$ cat src/rtl/ps2_pkg.sv
// Shared PS/2 definitions: FSM state encoding, keyboard command bytes and the us-to-cycles macro.
// Also used by the keyboard receiver that shares the PS/2 pads.
`define PS2_US_TO_CYCLES(us, hz) ((us) * ((hz) / 1000000))

package ps2_pkg;

    localparam logic [2:0] S_IDLE      = 3'd0;
    localparam logic [2:0] S_INHIBIT   = 3'd1;
    localparam logic [2:0] S_REQ       = 3'd2;
    localparam logic [2:0] S_SHIFT     = 3'd3;
    localparam logic [2:0] S_STOP      = 3'd4;
    localparam logic [2:0] S_ACK       = 3'd5;
    localparam logic [2:0] S_WAIT_IDLE = 3'd6;

    typedef enum logic [2:0] {
        ST_IDLE      = S_IDLE,
        ST_INHIBIT   = S_INHIBIT,
        ST_REQ       = S_REQ,
        ST_SHIFT     = S_SHIFT,
        ST_STOP      = S_STOP,
        ST_ACK       = S_ACK,
        ST_WAIT_IDLE = S_WAIT_IDLE
    } ps2_state_t;

    localparam logic [7:0] PS2_CMD_RESET  = 8'hFF;
    localparam logic [7:0] PS2_CMD_LEDS   = 8'hED;
    localparam logic [7:0] PS2_CMD_ENABLE = 8'hF4;

endpackage

$ cat src/rtl/ps2_line_filter.sv
// 2-FF synchronizer plus glitch filter for one PS/2 pad; o_fall pulses for one cycle
// in the same cycle the filtered level changes from 1 to 0.
module ps2_line_filter
    import ps2_pkg::*;
#(
    parameter int FILTER_LEN = 8
) (
    input  logic i_clk,
    input  logic i_rst_n,
    input  logic i_line,
    output logic o_level,
    output logic o_fall
);

    localparam int CW = (FILTER_LEN > 1) ? $clog2(FILTER_LEN) : 1;
    localparam logic [CW-1:0] CNT_MAX = CW'(FILTER_LEN - 1);

    logic          r_sync1;
    logic          r_sync2;
    logic          r_level;
    logic          r_fall;
    logic [CW-1:0] r_cnt;

    // r_cnt counts consecutive samples that disagree with the accepted level.
    always_ff @(posedge i_clk) begin
        if (!i_rst_n) begin
            r_sync1 <= 1'b1;
            r_sync2 <= 1'b1;
            r_level <= 1'b1;
            r_fall  <= 1'b0;
            r_cnt   <= '0;
        end else begin
            r_sync1 <= i_line;
            r_sync2 <= r_sync1;
            r_fall  <= 1'b0;
            if (r_sync2 == r_level) begin
                r_cnt <= '0;
            end else if (r_cnt == CNT_MAX) begin
                r_level <= r_sync2;
                r_fall  <= r_level;
                r_cnt   <= '0;
            end else begin
                r_cnt <= r_cnt + 1'b1;
            end
        end
    end

    assign o_level = r_level;
    assign o_fall  = r_fall;

endmodule

$ cat src/rtl/ps2_host_tx.sv
// PS/2 host-to-device transmitter: inhibit, request-to-send, 11-bit frame, ack check.
// Optional macro PS2_TX_RETRY_EN: retry NACK/timeout up to 2 times before reporting.
module ps2_host_tx
    import ps2_pkg::*;
#(
    parameter int CLK_HZ       = 100_000_000,
    parameter int INHIBIT_US   = 120,
    parameter int START_TMO_US = 15000,
    parameter int PKT_TMO_US   = 2000,
    parameter int FILTER_LEN   = 8
) (
    input  logic       i_clk,
    input  logic       i_rst_n,
    // Request handshake: a byte is taken on any cycle where i_tx_valid & o_tx_ready.
    input  logic [7:0] i_tx_data,
    input  logic       i_tx_valid,
    output logic       o_tx_ready,
    output logic       o_busy,
    output logic       o_done,
    output logic       o_err,
    input  logic       i_ps2_clk,
    input  logic       i_ps2_data,
    output logic       o_ps2_clk_oe,
    output logic       o_ps2_data_oe,
    output ps2_state_t o_state
);

    localparam int INH_CYC   = `PS2_US_TO_CYCLES(INHIBIT_US, CLK_HZ);
    localparam int START_CYC = `PS2_US_TO_CYCLES(START_TMO_US, CLK_HZ);
    localparam int PKT_CYC   = `PS2_US_TO_CYCLES(PKT_TMO_US, CLK_HZ);
    localparam int TMO_MAX   = (START_CYC > PKT_CYC) ? START_CYC : PKT_CYC;
    localparam int TW        = $clog2(TMO_MAX + 1);
    localparam int IW        = $clog2(INH_CYC + 1);
    localparam logic [TW-1:0] START_LIM = TW'(START_CYC);
    localparam logic [TW-1:0] PKT_LIM   = TW'(PKT_CYC);
    localparam logic [IW-1:0] INH_LAST  = IW'(INH_CYC - 1);
    localparam logic [IW-1:0] INH_PRE   = IW'(INH_CYC - 2);

    ps2_state_t    r_state, w_state_nxt;
    logic [7:0]    r_data, w_data_nxt;
    logic          r_parity, w_parity_nxt;
    logic [3:0]    r_bit_cnt, w_bit_cnt_nxt;
    logic [TW-1:0] r_tmo, w_tmo_nxt, w_tmo_inc;
    logic [IW-1:0] r_inh, w_inh_nxt;
    logic          r_clk_oe, w_clk_oe_nxt;
    logic          r_data_oe, w_data_oe_nxt;
    logic          r_done, w_done_nxt;
    logic          r_err, w_err_nxt;
    logic          r_nack, w_nack_nxt;
    logic          w_finish, w_finish_err;
    logic          w_clk_level, w_clk_fall, w_data_level, w_data_fall_unused;
`ifdef PS2_TX_RETRY_EN
    logic [1:0]    r_retry, w_retry_nxt;
`endif

    ps2_line_filter #(.FILTER_LEN(FILTER_LEN)) u_clk_filt (
        .i_clk   (i_clk),
        .i_rst_n (i_rst_n),
        .i_line  (i_ps2_clk),
        .o_level (w_clk_level),
        .o_fall  (w_clk_fall)
    );

    ps2_line_filter #(.FILTER_LEN(FILTER_LEN)) u_data_filt (
        .i_clk   (i_clk),
        .i_rst_n (i_rst_n),
        .i_line  (i_ps2_data),
        .o_level (w_data_level),
        .o_fall  (w_data_fall_unused)
    );

    // Saturating so a stuck device can never wrap the counter back below its limit.
    assign w_tmo_inc = (&r_tmo) ? r_tmo : r_tmo + 1'b1;

    always_comb begin
        w_state_nxt   = r_state;
        w_data_nxt    = r_data;
        w_parity_nxt  = r_parity;
        w_bit_cnt_nxt = r_bit_cnt;
        w_tmo_nxt     = r_tmo;
        w_inh_nxt     = r_inh;
        w_clk_oe_nxt  = r_clk_oe;
        w_data_oe_nxt = r_data_oe;
        w_nack_nxt    = r_nack;
        w_done_nxt    = 1'b0;
        w_err_nxt     = 1'b0;
        w_finish      = 1'b0;
        w_finish_err  = 1'b0;
`ifdef PS2_TX_RETRY_EN
        w_retry_nxt   = r_retry;
`endif
        case (r_state)
            ST_IDLE: begin
                w_clk_oe_nxt  = 1'b0;
                w_data_oe_nxt = 1'b0;
                if (i_tx_valid) begin
                    w_state_nxt   = ST_INHIBIT;
                    w_data_nxt    = i_tx_data;
                    w_parity_nxt  = ~^i_tx_data;
                    w_bit_cnt_nxt = 4'd0;
                    w_inh_nxt     = '0;
                    w_clk_oe_nxt  = 1'b1;
`ifdef PS2_TX_RETRY_EN
                    w_retry_nxt   = 2'd0;
`endif
                end
            end
            ST_INHIBIT: begin
                w_inh_nxt = r_inh + 1'b1;
                if (r_inh == INH_PRE) w_data_oe_nxt = 1'b1;
                if (r_inh == INH_LAST) begin
                    w_state_nxt   = ST_REQ;
                    w_clk_oe_nxt  = 1'b0;
                    w_data_oe_nxt = 1'b1;
                    w_tmo_nxt     = '0;
                end
            end
            ST_REQ: begin
                w_tmo_nxt = w_tmo_inc;
                if (w_clk_fall) begin
                    w_state_nxt   = ST_SHIFT;
                    w_tmo_nxt     = '0;
                    w_bit_cnt_nxt = 4'd1;
                    w_data_oe_nxt = ~r_data[0];
                end else if (r_tmo >= START_LIM) begin
                    w_finish     = 1'b1;
                    w_finish_err = 1'b1;
                end
            end
            ST_SHIFT: begin
                w_tmo_nxt = w_tmo_inc;
                if (w_clk_fall) begin
                    w_bit_cnt_nxt = r_bit_cnt + 4'd1;
                    if (r_bit_cnt == 4'd8) begin
                        w_data_oe_nxt = ~r_parity;
                        w_state_nxt   = ST_STOP;
                    end else begin
                        w_data_oe_nxt = ~r_data[r_bit_cnt[2:0]];
                    end
                end else if (r_tmo >= PKT_LIM) begin
                    w_finish     = 1'b1;
                    w_finish_err = 1'b1;
                end
            end
            ST_STOP: begin
                w_tmo_nxt = w_tmo_inc;
                if (w_clk_fall) begin
                    w_bit_cnt_nxt = r_bit_cnt + 4'd1;
                    w_data_oe_nxt = 1'b0;
                    w_state_nxt   = ST_ACK;
                end else if (r_tmo >= PKT_LIM) begin
                    w_finish     = 1'b1;
                    w_finish_err = 1'b1;
                end
            end
            ST_ACK: begin
                w_tmo_nxt = w_tmo_inc;
                if (w_clk_fall) begin
                    w_bit_cnt_nxt = r_bit_cnt + 4'd1;
                    w_nack_nxt    = w_data_level;
                    w_state_nxt   = ST_WAIT_IDLE;
                end else if (r_tmo >= PKT_LIM) begin
                    w_finish     = 1'b1;
                    w_finish_err = 1'b1;
                end
            end
            ST_WAIT_IDLE: begin
                if (w_clk_level && w_data_level) begin
                    w_finish     = 1'b1;
                    w_finish_err = r_nack;
                end
            end
            default: w_state_nxt = ST_IDLE;
        endcase

        if (w_finish) begin
            w_state_nxt   = ST_IDLE;
            w_clk_oe_nxt  = 1'b0;
            w_data_oe_nxt = 1'b0;
            w_done_nxt    = 1'b1;
            w_err_nxt     = w_finish_err;
`ifdef PS2_TX_RETRY_EN
            if (w_finish_err && (r_retry != 2'd2)) begin
                w_state_nxt   = ST_INHIBIT;
                w_clk_oe_nxt  = 1'b1;
                w_inh_nxt     = '0;
                w_bit_cnt_nxt = 4'd0;
                w_done_nxt    = 1'b0;
                w_err_nxt     = 1'b0;
                w_retry_nxt   = r_retry + 2'd1;
            end
`endif
        end
    end

    always_ff @(posedge i_clk) begin
        if (!i_rst_n) begin
            r_state   <= ST_IDLE;
            r_data    <= '0;
            r_parity  <= 1'b0;
            r_bit_cnt <= '0;
            r_tmo     <= '0;
            r_inh     <= '0;
            r_clk_oe  <= 1'b0;
            r_data_oe <= 1'b0;
            r_done    <= 1'b0;
            r_err     <= 1'b0;
            r_nack    <= 1'b0;
        end else begin
            r_state   <= w_state_nxt;
            r_data    <= w_data_nxt;
            r_parity  <= w_parity_nxt;
            r_bit_cnt <= w_bit_cnt_nxt;
            r_tmo     <= w_tmo_nxt;
            r_inh     <= w_inh_nxt;
            r_clk_oe  <= w_clk_oe_nxt;
            r_data_oe <= w_data_oe_nxt;
            r_done    <= w_done_nxt;
            r_err     <= w_err_nxt;
            r_nack    <= w_nack_nxt;
        end
    end

`ifdef PS2_TX_RETRY_EN
    always_ff @(posedge i_clk) begin
        if (!i_rst_n) r_retry <= 2'd0;
        else          r_retry <= w_retry_nxt;
    end
`endif

    assign o_tx_ready    = (r_state == ST_IDLE);
    assign o_busy        = (r_state != ST_IDLE);
    assign o_done        = r_done;
    assign o_err         = r_err;
    assign o_ps2_clk_oe  = r_clk_oe;
    assign o_ps2_data_oe = r_data_oe;
    assign o_state       = r_state;

endmodule

$ cat config.mk
export PLATFORM = ihp-sg13g2
export DESIGN_NAME = ps2_host_tx
export DESIGN_NICKNAME = d
export VERILOG_FILES = /design/src/rtl/ps2_pkg.sv /design/src/rtl/ps2_line_filter.sv /design/src/rtl/ps2_host_tx.sv
export SDC_FILE = /design/constraint.sdc
export NUM_CORES = 1
export LEC_CHECK = 0
export BUFFER_PORTS_ARGS = -buffer_cell sg13g2_buf_2
export CAP_MARGIN = 20
export CORE_ASPECT_RATIO = 0.6
export CORE_MARGIN = 17
export CORE_UTILIZATION = 35
export DETAILED_ROUTE_END_ITERATION = 12
export PLACE_DENSITY = 0.57
export SYNTH_ARGS = -nofsm -noshare
export SYNTH_HDL_FRONTEND = slang
export SYNTH_SLANG_ARGS = --single-unit
$ cat constraint.sdc
create_clock -name i_clk -period 1.9 [get_ports i_clk]
set_input_delay 0.19 -clock i_clk [delete_from_list [all_inputs] [get_ports i_clk]]
set_output_delay 0.19 -clock i_clk [all_outputs]
set_load 0.01 [all_outputs]
Yosys cells after proc, flatten, opt, wreduce, memory -nomap -nowiden
Index checks and enable logic that the tools add are counted. W data, S select, Z words.

$lt $le $gt $ge: 3. Bitwise logic cells: 8. Reductions and logical operators: 25. Equality and inequality tests: 22. Add/subtract/negate cells: 5. Muxes and demuxes: 39.

Operators with widths (count): $mux W21 (3); $pmux W21 S3 (1); $eq A14 B14 Y1 const B (2); $pmux W14 S2 (1); $add A21 B1 Y21 const B (1); $ge A21 B18 Y1 const B (1); $ge A21 B21 Y1 const B (1); $mux W3 (7); $pmux W3 S7 (1); $reduce_and A21 Y1 (1); $mux W1 (16); $reduce_and A2 Y1 (8); $eq A3 B3 Y1 const B (5); $add A14 B1 Y14 const B (1); $mux W14 (1); $mux W4 (3); $pmux W4 S3 (1); $reduce_or A3 Y1 (4); $ne A2 B1 Y1 const B (5); $reduce_bool A3 Y1 (3); $not A1 Y1 (8); $reduce_and A8 Y1 (1); $reduce_xnor A8 Y1 (1); $add A3 B1 Y3 const B (2); other kinds (19) (24).

Logic and storage cells: 122. Register bits: 69. Output and inout bits: 9.

Longest topological paths before layout
Gate-level depths: netlist of the first run.

Word-level depth: 6. Gate-level depth with buffers: 9. Depth with buffers taken out: 5.

Modules after synthesis
From an unflattened synthesis of the first run, not the netlist that was laid out.

Cells, all modules: 499. Area total of the unflattened synthesis: 7516.3 um^2.

By module, submodules not included: ps2_host_tx (instances 1, sequential area each 2743.4 um^2, area an instance 6507.5 um^2, cells each 451); ps2_line_filter (instances 2, sequential area each 342.9 um^2, area an instance 504.4 um^2, cells each 24).

Least setup slack after synthesis of the first run
No wires, ideal clock.

Kind: reg2reg. Start point: register r_tmo[9]. End point: register r_tmo[9]. Buffers on the path: 3. Data required time: 1.773 ns. Slack: 0.615 ns. Data arrival time: 1.158 ns. Stages on the path, launching flop included: 9. Period minus slack after synthesis: 1.285 ns. Cells stage by stage: dfrbpq_1 > nand4_1 > buf_8 > nor4_2 > and4_1 > buf_8 > buf_16 > o21ai_1 > o21ai_1.

Word-level cells in the longest chain between the ends: 4.

RTL lines: start, declared (RTL line ps2_host_tx.sv:43) `logic [TW-1:0] r_tmo, w_tmo_nxt, w_tmo_inc;`; start signal, assigned (RTL line ps2_host_tx.sv:214) `r_tmo <= w_tmo_nxt;`; $add A21 B1 Y21 / $reduce_and A21 Y1 (equally long branches) (RTL line ps2_host_tx.sv:73) `assign w_tmo_inc = (&r_tmo) ? r_tmo : r_tmo + 1'b1;`; $mux W21 (*) (RTL line ps2_host_tx.sv:73); $mux W21 (RTL line ps2_host_tx.sv:120) `if (w_clk_fall) begin`; $pmux W21 S3 (*) (RTL line ps2_host_tx.sv:92) `case (r_state)`.

Mark *: on every way between the ends. The rest lies on a longest branch, timed or not. A chain may end at the register's enable or synchronous reset.

Final worst setup path of the first run
Start point: register r_tmo[4]. End point: register r_tmo[2].

Word-level cells in the longest chain between the ends: 4.

RTL lines (RTL line): $reduce_and A21 Y1 (*) (ps2_host_tx.sv:73); $mux W21 (*) (ps2_host_tx.sv:73); $mux W21 (ps2_host_tx.sv:120); $pmux W21 S3 (*) (ps2_host_tx.sv:92).

Marks and branches as above.

==> results_dict.tcl, run 1 <==
set metrics [dict create \
    path_max_fanout 8 \
    grt_max_degree 17 \
    insertion_delay_ns 0.30 \
    drv_slew 0 \
    rsz0062_at_grt "false" \
    max-slew-margin-rel_pct 83.0 \
    period_needed_ns 1.82 \
    route.metal4.wl_um 174 \
    numCtsBuffers 17 \
    seq_area_mm2 0.00338 \
    syn_inst 499 \
    crit_buf_inv 1 \
    cts_tree "built" \
    ios 22 \
    ys_types 37 \
    clock_sinks 69 \
    io_buffers 21 \
    drt-total-wl_um 13600 \
    synth_area_leader_cell "dfrbpq_1" \
    gr-usage-all-layers_pct 5.64 \
    drtIter0Drc 190 \
    yosys_warnings 1 \
    final.setup.tns_ns 0 \
    worstMarginPinSlew_ns 0.426 \
    wl_per_cell_um 22.7 \
    dieArea_mm2 0.0337 \
    post_cts_resized 0 \
    grt_pass1_wl_um 21900 \
    cts_setup_buffers 0 \
    drv_cap 0 \
    area_growth_pct 14.3 \
    timing.hold.ws_ns 0.0511 \
    drv_fanout 1 \
    pre_cts_ws_ns 0.172 \
    setup_viol 0 \
    synth_seq_area_share_pct 43.7 \
    antenna_found_initial 0 \
    violations "max-fanout violations" \
    htreeDepth 4 \
    grt_overflow 0 \
    required_ns 2.06 \
    drive_gt1_share_pct 7.64 \
    hold_violations 0 \
    core_area_mm2 0.0210 \
    multi_input_area_mm2 0.00361 \
    cts.clk_slew.worst_paths_ns 0.03 \
    p_per_area_mw_per_mm2 542 \
    post_drt_via_cell_ratio 5.90 \
    outcome "finished with violations" \
    max_freq_mhz 551 \
    place.gp.congestion 0.446 \
    nNetsFinal 606 \
    die_x_um 226 \
    ant_nets 0 \
    crit_path_end_kind "flip-flop" \
    cp_common_cell "o21ai_1" \
    setup.worst_path.class "flip-flop to flip-flop" \
    grt_pass1_vias 3676 \
    nFillCells 1306 \
    final_cell_count_no_fill 602 \
    place_area_mm2 0.00803 \
    hp-class "input port to flip-flop" \
    clock-skew-final_ns 0.0116 \
    clock-root-buffer "buf_8" \
    syn_area_mm2 0.00773 \
    fin_ws_ns 0.0845 \
    drc 0 \
    crit_chain "nand4_1 -> nor4_2 -> and4_1 -> buf_1 -> o21ai_1 -> o21ai_1" \
    critPathTopFamily "simple AND/OR/NAND/NOR gates" \
    max_stage_delay_ns 0.36 \
    worst_ep_arrival_time_ns 1.98 \
    place_hpwl_um 10500 \
    taps 0 \
    cts-hold-fix-buffers 0 \
    yosys_register_bits 69 \
    first_pass_iters 5 \
    cp-start-kind "flip-flop" \
    worst_path_max_delay_cell "and4_1" \
    dp.cells 574 \
    die_y_um 149 \
    clock_path_buffers 2 \
    diodes 0 \
    synth_top_area_share_pct 43.7 \
    wl_metal2_um 6060 \
    final_cell_area_mm2 0.00884 \
    synth_area_per_cell_um2 15.5 \
    power.total_mw 4.79 \
    fin_util_pct 42.1 \
    initial_core_util_pct 36.8 \
    synthTopCellsByArea "dfrbpq_1 44%, o21ai_1 5.4%, nand2_1 4.9%, nor2_1 4.5%, buf_8 3.7%" \
    ir_worst_vdd_v 0.0118 \
    p_leak_nw 801 \
    routed-via-count 3552 \
    route.metal3.wl_um 7410 \
    rows 29 \
    fin_crit_sh_pct 95.6 \
]
==> power by group <==
group / internal (mW) / switching, mW
Sequential: 2.10 / 0.0621
Clock: 1.28 / 0.538
Combinational: 0.302 / 0.510
==> worst paths after layout <==
kind	startpoint	endpoint	slack, ns	depth (start not counted)
hold / removal	i_ps2_data	u_data_filt.r_sync1	0.05	2
setup reg to reg	r_tmo[4]	r_tmo[2]	0.08	6
setup / recovery	r_tmo[4]	r_tmo[2]	0.08	6
hold reg to reg	u_data_filt.r_sync1	u_data_filt.r_sync2	0.27	1
==> state kept, by name, summed over array words and instances (netlist names), 3 cells and up <==
signal	cells
u_data_filt.r_cnt	3
r_inh	14
r_tmo	21
r_data	8
o_state	3
u_clk_filt.r_cnt	3
r_bit_cnt	4
==> cell usage in the layout, fill, tap and decap left out <==
cell type,netlist,layout
tiehi,1,69
or4_2,1,1
nand2_2,1,1
nand2b_1,10,10
or3_1,7,7
nor2b_1,11,11
mux2_1,2,2
or4_1,2,2
xor2_1,12,12
xnor2_1,12,12
buf_16,1,16
nor3_2,1,1
nor3_1,12,12
and2_1,13,13
a22oi_1,18,18
or2_2,1,1
nand2_1,52,52
dfrbpq_1,69,69
nand3_1,31,31
nor4_2,4,4
a221oi_1,10,10
and3_1,2,2
buf_2,6,21
a21o_1,6,6
or2_1,5,5
buf_8,12,1
nor4_1,6,6
nand4_1,16,16
mux4_1,2,2
inv_1,19,30
nand3b_1,5,5
buf_1,23,34
and4_1,3,3
nor2_1,48,48
o21ai_1,46,46
a21oi_1,23,23
==> cell type report <==
| cell class | count | area share (%) |
|---|---|---|
| inverter | 19 | 1.17 |
| multi-input combinational | 362 | 40.8 |
| clock buffer | 17 | 8.48 |
| tie | 69 | 5.67 |
| sequential | 69 | 38.3 |
| clock inverter | 11 | 0.678 |
| timing repair buffer | 55 | 4.95 |
==> synth_stat cells (all sizes together) <==
master / n
nand2: 53
nand3b: 5
nor4: 10
dfrbpq: 69
mux2: 2
nor3: 13
and4: 3
tiehi: 1
buf: 48
and2: 13
a21oi: 23
inv: 19
mux4: 2
nor2: 48
and3: 2
xnor2: 12
or2: 6
nand2b: 10
or4: 3
o21ai: 46
a22oi: 18
nor2b: 11
xor2: 12
or3: 7
nand3: 31
a21o: 6
nand4: 16
a221oi: 10
==> per-layer routing <==
layer / share of wire [%] / track usage (%) / vias to the layer above
Metal5: 0 / 0 / -
Metal4: 1.3 / 0 / 0
Metal3: 54 / 10.9 / 45
Metal2: 44 / 11.6 / 1599
Metal1: - / - / 1908
==> logic make-up after synthesis <==
family / count (synthesis) / synth area share, %
AO/OA/AOI/OAI: 103 / 13.5
multiplexers: 4 / 1.45
XOR/XNOR: 24 / 4.51
buffers and inverters: 67 / 9.57
flip-flops: 69 / 43.7
AND/OR/NAND/NOR: 231 / 27.2
other: 1 / 0.0939
No activity file was read; power rests on OpenSTA's default activity.
==> inputs of run 2 (changes only) <==
Settings changed: ABC_AREA from default to 1.
==> results_dict.tcl, run 2 <==
set metrics [dict create \
    drtIter0Drc 194 \
    violations "max-fanout violations" \
    yosys_register_bits 69 \
    taps 0 \
    final_common_cell "nand2_1" \
    grt_overflow 0 \
    synth_common_cells "75 x nand2_1, 69 x dfrbpq_1, 59 x inv_1" \
    rsz0062_at_grt "false" \
    comb_power_share_pct 15.9 \
    worst_ep_arrival_time_ns 1.93 \
    cp-start-kind "flip-flop" \
    drv_slew 0 \
    p_clk_share_pct 37.9 \
    power_frac_seq_pct 46.2 \
    p_leak_nw 707 \
    drv_cap 0 \
    hp-class "input port to flip-flop" \
    synth_seq_area_share_pct 47.9 \
    dp.cells 575 \
    outcome "finished with violations" \
    clock-skew-final_ns 0.00719 \
    crit_path_end_kind "flip-flop" \
    ant_nets 0 \
    gr-usage-all-layers_pct 5.55 \
    path_max_fanout 4 \
    synth_area_leader_cell "dfrbpq_1" \
    period_needed_ns 1.76 \
    core_area_mm2 0.0194 \
    required_ns 2.07 \
    syn_area_mm2 0.00706 \
    numCtsBuffers 17 \
    mostFrequentLayoutCells "74 x nand2_1, 70 x inv_1, 69 x tiehi" \
    antenna_found_initial 0 \
    first_pass_iters 4 \
    nNetsFinal 614 \
    p_int_mw 3.65 \
    p_per_area_mw_per_mm2 550 \
    setup.worst_path.class "flip-flop to flip-flop" \
    htreeDepth 4 \
    worstMarginPinSlew_ns 0.300 \
    place.gp.congestion 0.464 \
    pre_cts_ws_ns 0.138 \
    final.setup.tns_ns 0 \
    drive_gt1_share_pct 13.9 \
    diodes 0 \
    grt_pass1_vias 3450 \
    synth_area_per_cell_um2 14.7 \
    cts_tree "built" \
    switching_power_mw 1.08 \
    dieArea_mm2 0.0313 \
    area_growth_pct 21.8 \
    insertion_delay_ns 0.29 \
    wl_per_cell_um 19.5 \
    fin_ws_ns 0.143 \
    ir_worst_vdd_v 0.0124 \
    rows 28 \
    hold_depth 2 \
    ios 22 \
    routed-via-count 3228 \
    yosys_warnings 1 \
    max_freq_mhz 569 \
    reg.largest.list "r_tmo (21), r_inh (14), r_data (8)" \
    regMostFlops "r_tmo" \
    fin_util_pct 44.4 \
    drv_fanout 1 \
    synth_top_area_share_pct 47.9 \
    grt_pass1_wl_um 19800 \
    fin_crit_sh_pct 92.5 \
    drt-total-wl_um 11900 \
    drc 0 \
    place_hpwl_um 9320 \
    synthTopCellsByArea "dfrbpq_1 48%, nand2_1 7.7%, a21oi_1 6.2%, inv_1 4.6%, nor2_1 4.4%" \
    max-slew-margin-rel_pct 88.0 \
    die_y_um 144 \
    die_x_um 217 \
    p_sw_share_pct 22.7 \
    syn_inst 480 \
    cts.clk_slew.worst_paths_ns 0.03 \
    grt_max_degree 17 \
    largest_register_ffs 21 \
    ys_types 31 \
    clock-root-buffer "buf_8" \
    setup_viol 0 \
    timing.hold.ws_ns 0.0618 \
    hold_violations 0 \
    initial_core_util_pct 36.5 \
    clock_sinks 69 \
    io_buffers 21 \
    post-synth-top-count-cell "nand2_1" \
    clock_path_buffers 2 \
    post_drt_via_cell_ratio 5.29 \
    nFillCells 1215 \
    yosys_most_used_dff "dfrbpq_1" \
    reg2reg_depth 13 \
    final_cell_count_no_fill 610 \
]
-- run 2: cell types whose count changed after synthesis, sizes merged, moves of 11 or more --
cell   change
nand2     +44
inv       +42
a21oi     +35
buf       -32
nand3     -20
o21ai     -19
nor3      +18
a22oi     -17
and2      -11
-- run 2: worst max-delay path: stages, from the launching register on --
cell and delay, ns:
dfrbpq_1 0.22, nand2_2 0.09, nor3_2 0.09, nand4_1 0.15
nor3_2 0.14, nand4_1 0.19, buf_1 0.10, buf_1 0.06
buf_1 0.11, nor2_2 0.10, nand3b_1 0.13, buf_1 0.09
a21o_1 0.10, a21oi_1 0.06
-- run 2: per-layer routing --
metal / wire, µm / up-vias / global-route usage, % / part of all wire, %
Metal5: 0 / - / 0 / 0
Metal4: 144 / 0 / 0 / 1.2
Metal3: 6090 / 36 / 10.3 / 51
Metal2: 5660 / 1401 / 12.1 / 48
Metal1: - / 1791 / - / -
-- run 2: area by class of cell --
class	instances	area, µm²	share of cell area, %
Clock buffer	17	749	8.72
Multi-Input combinational cell	332	3120	36.3
Inverter	61	336	3.91
Clock inverter	11	59.9	0.697
Sequential cell	69	3380	39.4
Tie cell	69	501	5.83
Timing Repair Buffer	51	445	5.17
-- run 2: final timing paths --
kind,from,to,slack (ns)
max,r_tmo[0],r_tmo[19],0.14
min,i_ps2_data,u_data_filt.r_sync1,0.06
max reg2reg,r_tmo[0],r_tmo[19],0.14
min reg2reg,u_data_filt.r_cnt[0],u_data_filt.r_cnt[0],0.26
-- run 2: power groups by stage --
stage	Sequential (mW)	Combinational, mW	Clock (mW)
after floorplan	2.18	0.508	0
after global placement	2.20	0.747	0
after detailed placement	2.20	0.748	0
after CTS	2.19	0.750	1.83
after global routing	2.20	0.851	1.89
final	2.19	0.752	1.79
-- run 2: per-stage QoR --
stage	area [µm²]	power (mW)
detailed placement	7710	2.95
CTS	8520	4.77
global route	8590	4.94
global placement	7710	2.95
floorplan	7550	2.69
finish	8590	4.73
-- run 2: timing repair --
item | in CTS | in global routing
hold buffers | 0 | 0
setup endpoints to repair | 0 | 20
gates resized for setup | 0 | 5
setup buffers | 0 | 7
-- run 2: logic make-up after synthesis --
group	synth area share, %
xor+xnor	4.53
compound gates	12.4
buf+inv	8.00
other cells	0.103
flops	47.9
simple gates	27.0
==> inputs of run 3 (changes only) <==
Settings changed: CORE_UTILIZATION 35 to 45, PLACE_DENSITY 0.57 to 0.69.
==> results_dict.tcl, run 3 (synthesis gave the netlist of run 2 again) <==
set metrics [dict create \
    outcome "finished with violations" \
    violations "max-fanout violations" \
    required_ns 2.06 \
    worst_ep_arrival_time_ns 1.89 \
    dp.cells 574 \
    drc 0 \
    cts_tree "built" \
    ios 22 \
    first_pass_iters 4 \
    io_buffers 21 \
    max-slew-margin-rel_pct 85.4 \
    grt_pass1_wl_um 19400 \
    multi_input_area_mm2 0.00311 \
    mostFrequentLayoutCells "75 x nand2_1, 70 x inv_1, 69 x tiehi" \
    period_needed_ns 1.72 \
    drv_cap 0 \
    r2r-start "r_inh[7]" \
    cts.clk_slew.worst_paths_ns 0.03 \
    drtIter0Drc 217 \
    ir_worst_vdd_v 0.0348 \
    diodes 0 \
    max_freq_mhz 580 \
    ant_nets 0 \
    antenna_found_initial 0 \
    place.gp.congestion 0.462 \
    dieArea_mm2 0.0256 \
    final.setup.tns_ns 0 \
    largest_register_ffs 21 \
    drv_slew 0 \
    die_x_um 196 \
    wl_metal2_um 5680 \
    insertion_delay_ns 0.30 \
    worstHoldStart "i_ps2_clk" \
    power.total_mw 4.72 \
    setup_viol 0 \
    hold_violations 0 \
    fin_util_pct 56.1 \
    grt_max_degree 17 \
    max_stage_delay_ns 0.20 \
    fin_crit_sh_pct 90.7 \
    final_common_cell "nand2_1" \
    drt-total-wl_um 11800 \
    hp-class "input port to flip-flop" \
    critPathTopFamily "simple AND/OR/NAND/NOR gates" \
    reg.largest.list "r_tmo (21), r_inh (14), r_data (8)" \
    drive_gt1_share_pct 13.7 \
    cp_common_cell "nand2_1" \
    drv_fanout 1 \
    clock_sinks 69 \
    route.metal4.wl_um 159 \
    area_growth_pct 21.1 \
    htreeDepth 4 \
    startpoint "r_inh[7]" \
    place_hpwl_um 9150 \
    clock_path_buffers 2 \
    routed-via-count 3287 \
    worstMarginPinSlew_ns 0.365 \
    p_per_area_mw_per_mm2 552 \
    nNetsFinal 612 \
    clock-root-buffer "buf_8" \
    path_max_fanout 8 \
    setup.worst_path.class "flip-flop to flip-flop" \
    rsz0062_at_grt "false" \
    final_cell_count_no_fill 608 \
    numCtsBuffers 17 \
    die_y_um 131 \
    nFillCells 854 \
    seq_area_mm2 0.00338 \
    p_leak_nw 461 \
    initial_core_util_pct 46.3 \
    grt_overflow 0 \
    route.metal3.wl_um 6000 \
    crit_chain "nand2_1 -> nor4_1 -> nand3_1 -> and2_1 -> inv_1 -> nand2_1 -> nor3_1 -> inv_1 -> nor2b_1 -> buf_2 -> nand2_1 -> a21oi_1" \
    grt_pass1_vias 3472 \
    post_drt_via_cell_ratio 5.41 \
    crit_buf_inv 3 \
    crit_path_end_kind "flip-flop" \
    wl_per_cell_um 19.5 \
    regMostFlops "r_tmo" \
    cp-start-kind "flip-flop" \
    rows 25 \
    taps 0 \
    top_layer "Metal4" \
    core_area_mm2 0.0152 \
    gr-usage-all-layers_pct 6.53 \
    worst_path_max_delay_cell "buf_2" \
    clock-skew-final_ns 0.00452 \
]
## run 3: power breakdown
group / internal, mW / switching (mW)
clock: 1.28 / 0.525
sequential: 2.12 / 0.0736
combinational: 0.240 / 0.487
total: 3.64 / 1.09
## run 3: metrics by stage
stage / setup slack [ns] / instance area [µm²] / hold slack (ns)
final: 0.177 / 8550 / 0.0518
after global routing: 0.00238 / 8550 / 0.0344
after CTS: 0.0766 / 8490 / 0.0346
after detailed placement: 0.108 / 7680 / 0.258
after global placement: 0.124 / 7680 / 0.255
after floorplan: 0.285 / 7550 / 0.245
## run 3: final cells by class
type                       instances  share of cell area (%)
clock inverter                    11                   0.701
inverter                          61                    3.93
timing repair buffer              49                    4.76
clock buffer                      17                    8.77
multi-input combinational        332                    36.4
tie                               69                    5.86
sequential                        69                    39.6
## run 3: timing repair
action,in CTS,in global routing
resized for setup,0,4
hold buffers,0,0
setup buffers,0,6
endpoints found under the setup margin,0,14
## run 3: path summary, 6_finish.rpt
kind / endpoint / slack (ns) / cells past startpoint
setup / recovery: r_tmo[1] / 0.18 / 12
hold reg to reg: u_clk_filt.r_cnt[0] / 0.26 / 1
setup reg to reg: r_tmo[1] / 0.18 / 12
hold / removal: u_clk_filt.r_sync1 / 0.05 / 2
## run 3: worst register-to-register path: cells and delay by family (launching register included)
kind | cells | stage delay (ns)
compound gates | 1 | 0.08
buf+inv | 3 | 0.40
flops | 1 | 0.19
simple gates | 8 | 0.94
## run 3: metal layers
layer | global-route usage (%) | up-vias
Metal4 | 0.0350 | 0
Metal5 | 0 | -
Metal3 | 11.9 | 38
Metal1 | - | 1792
Metal2 | 14.4 | 1457
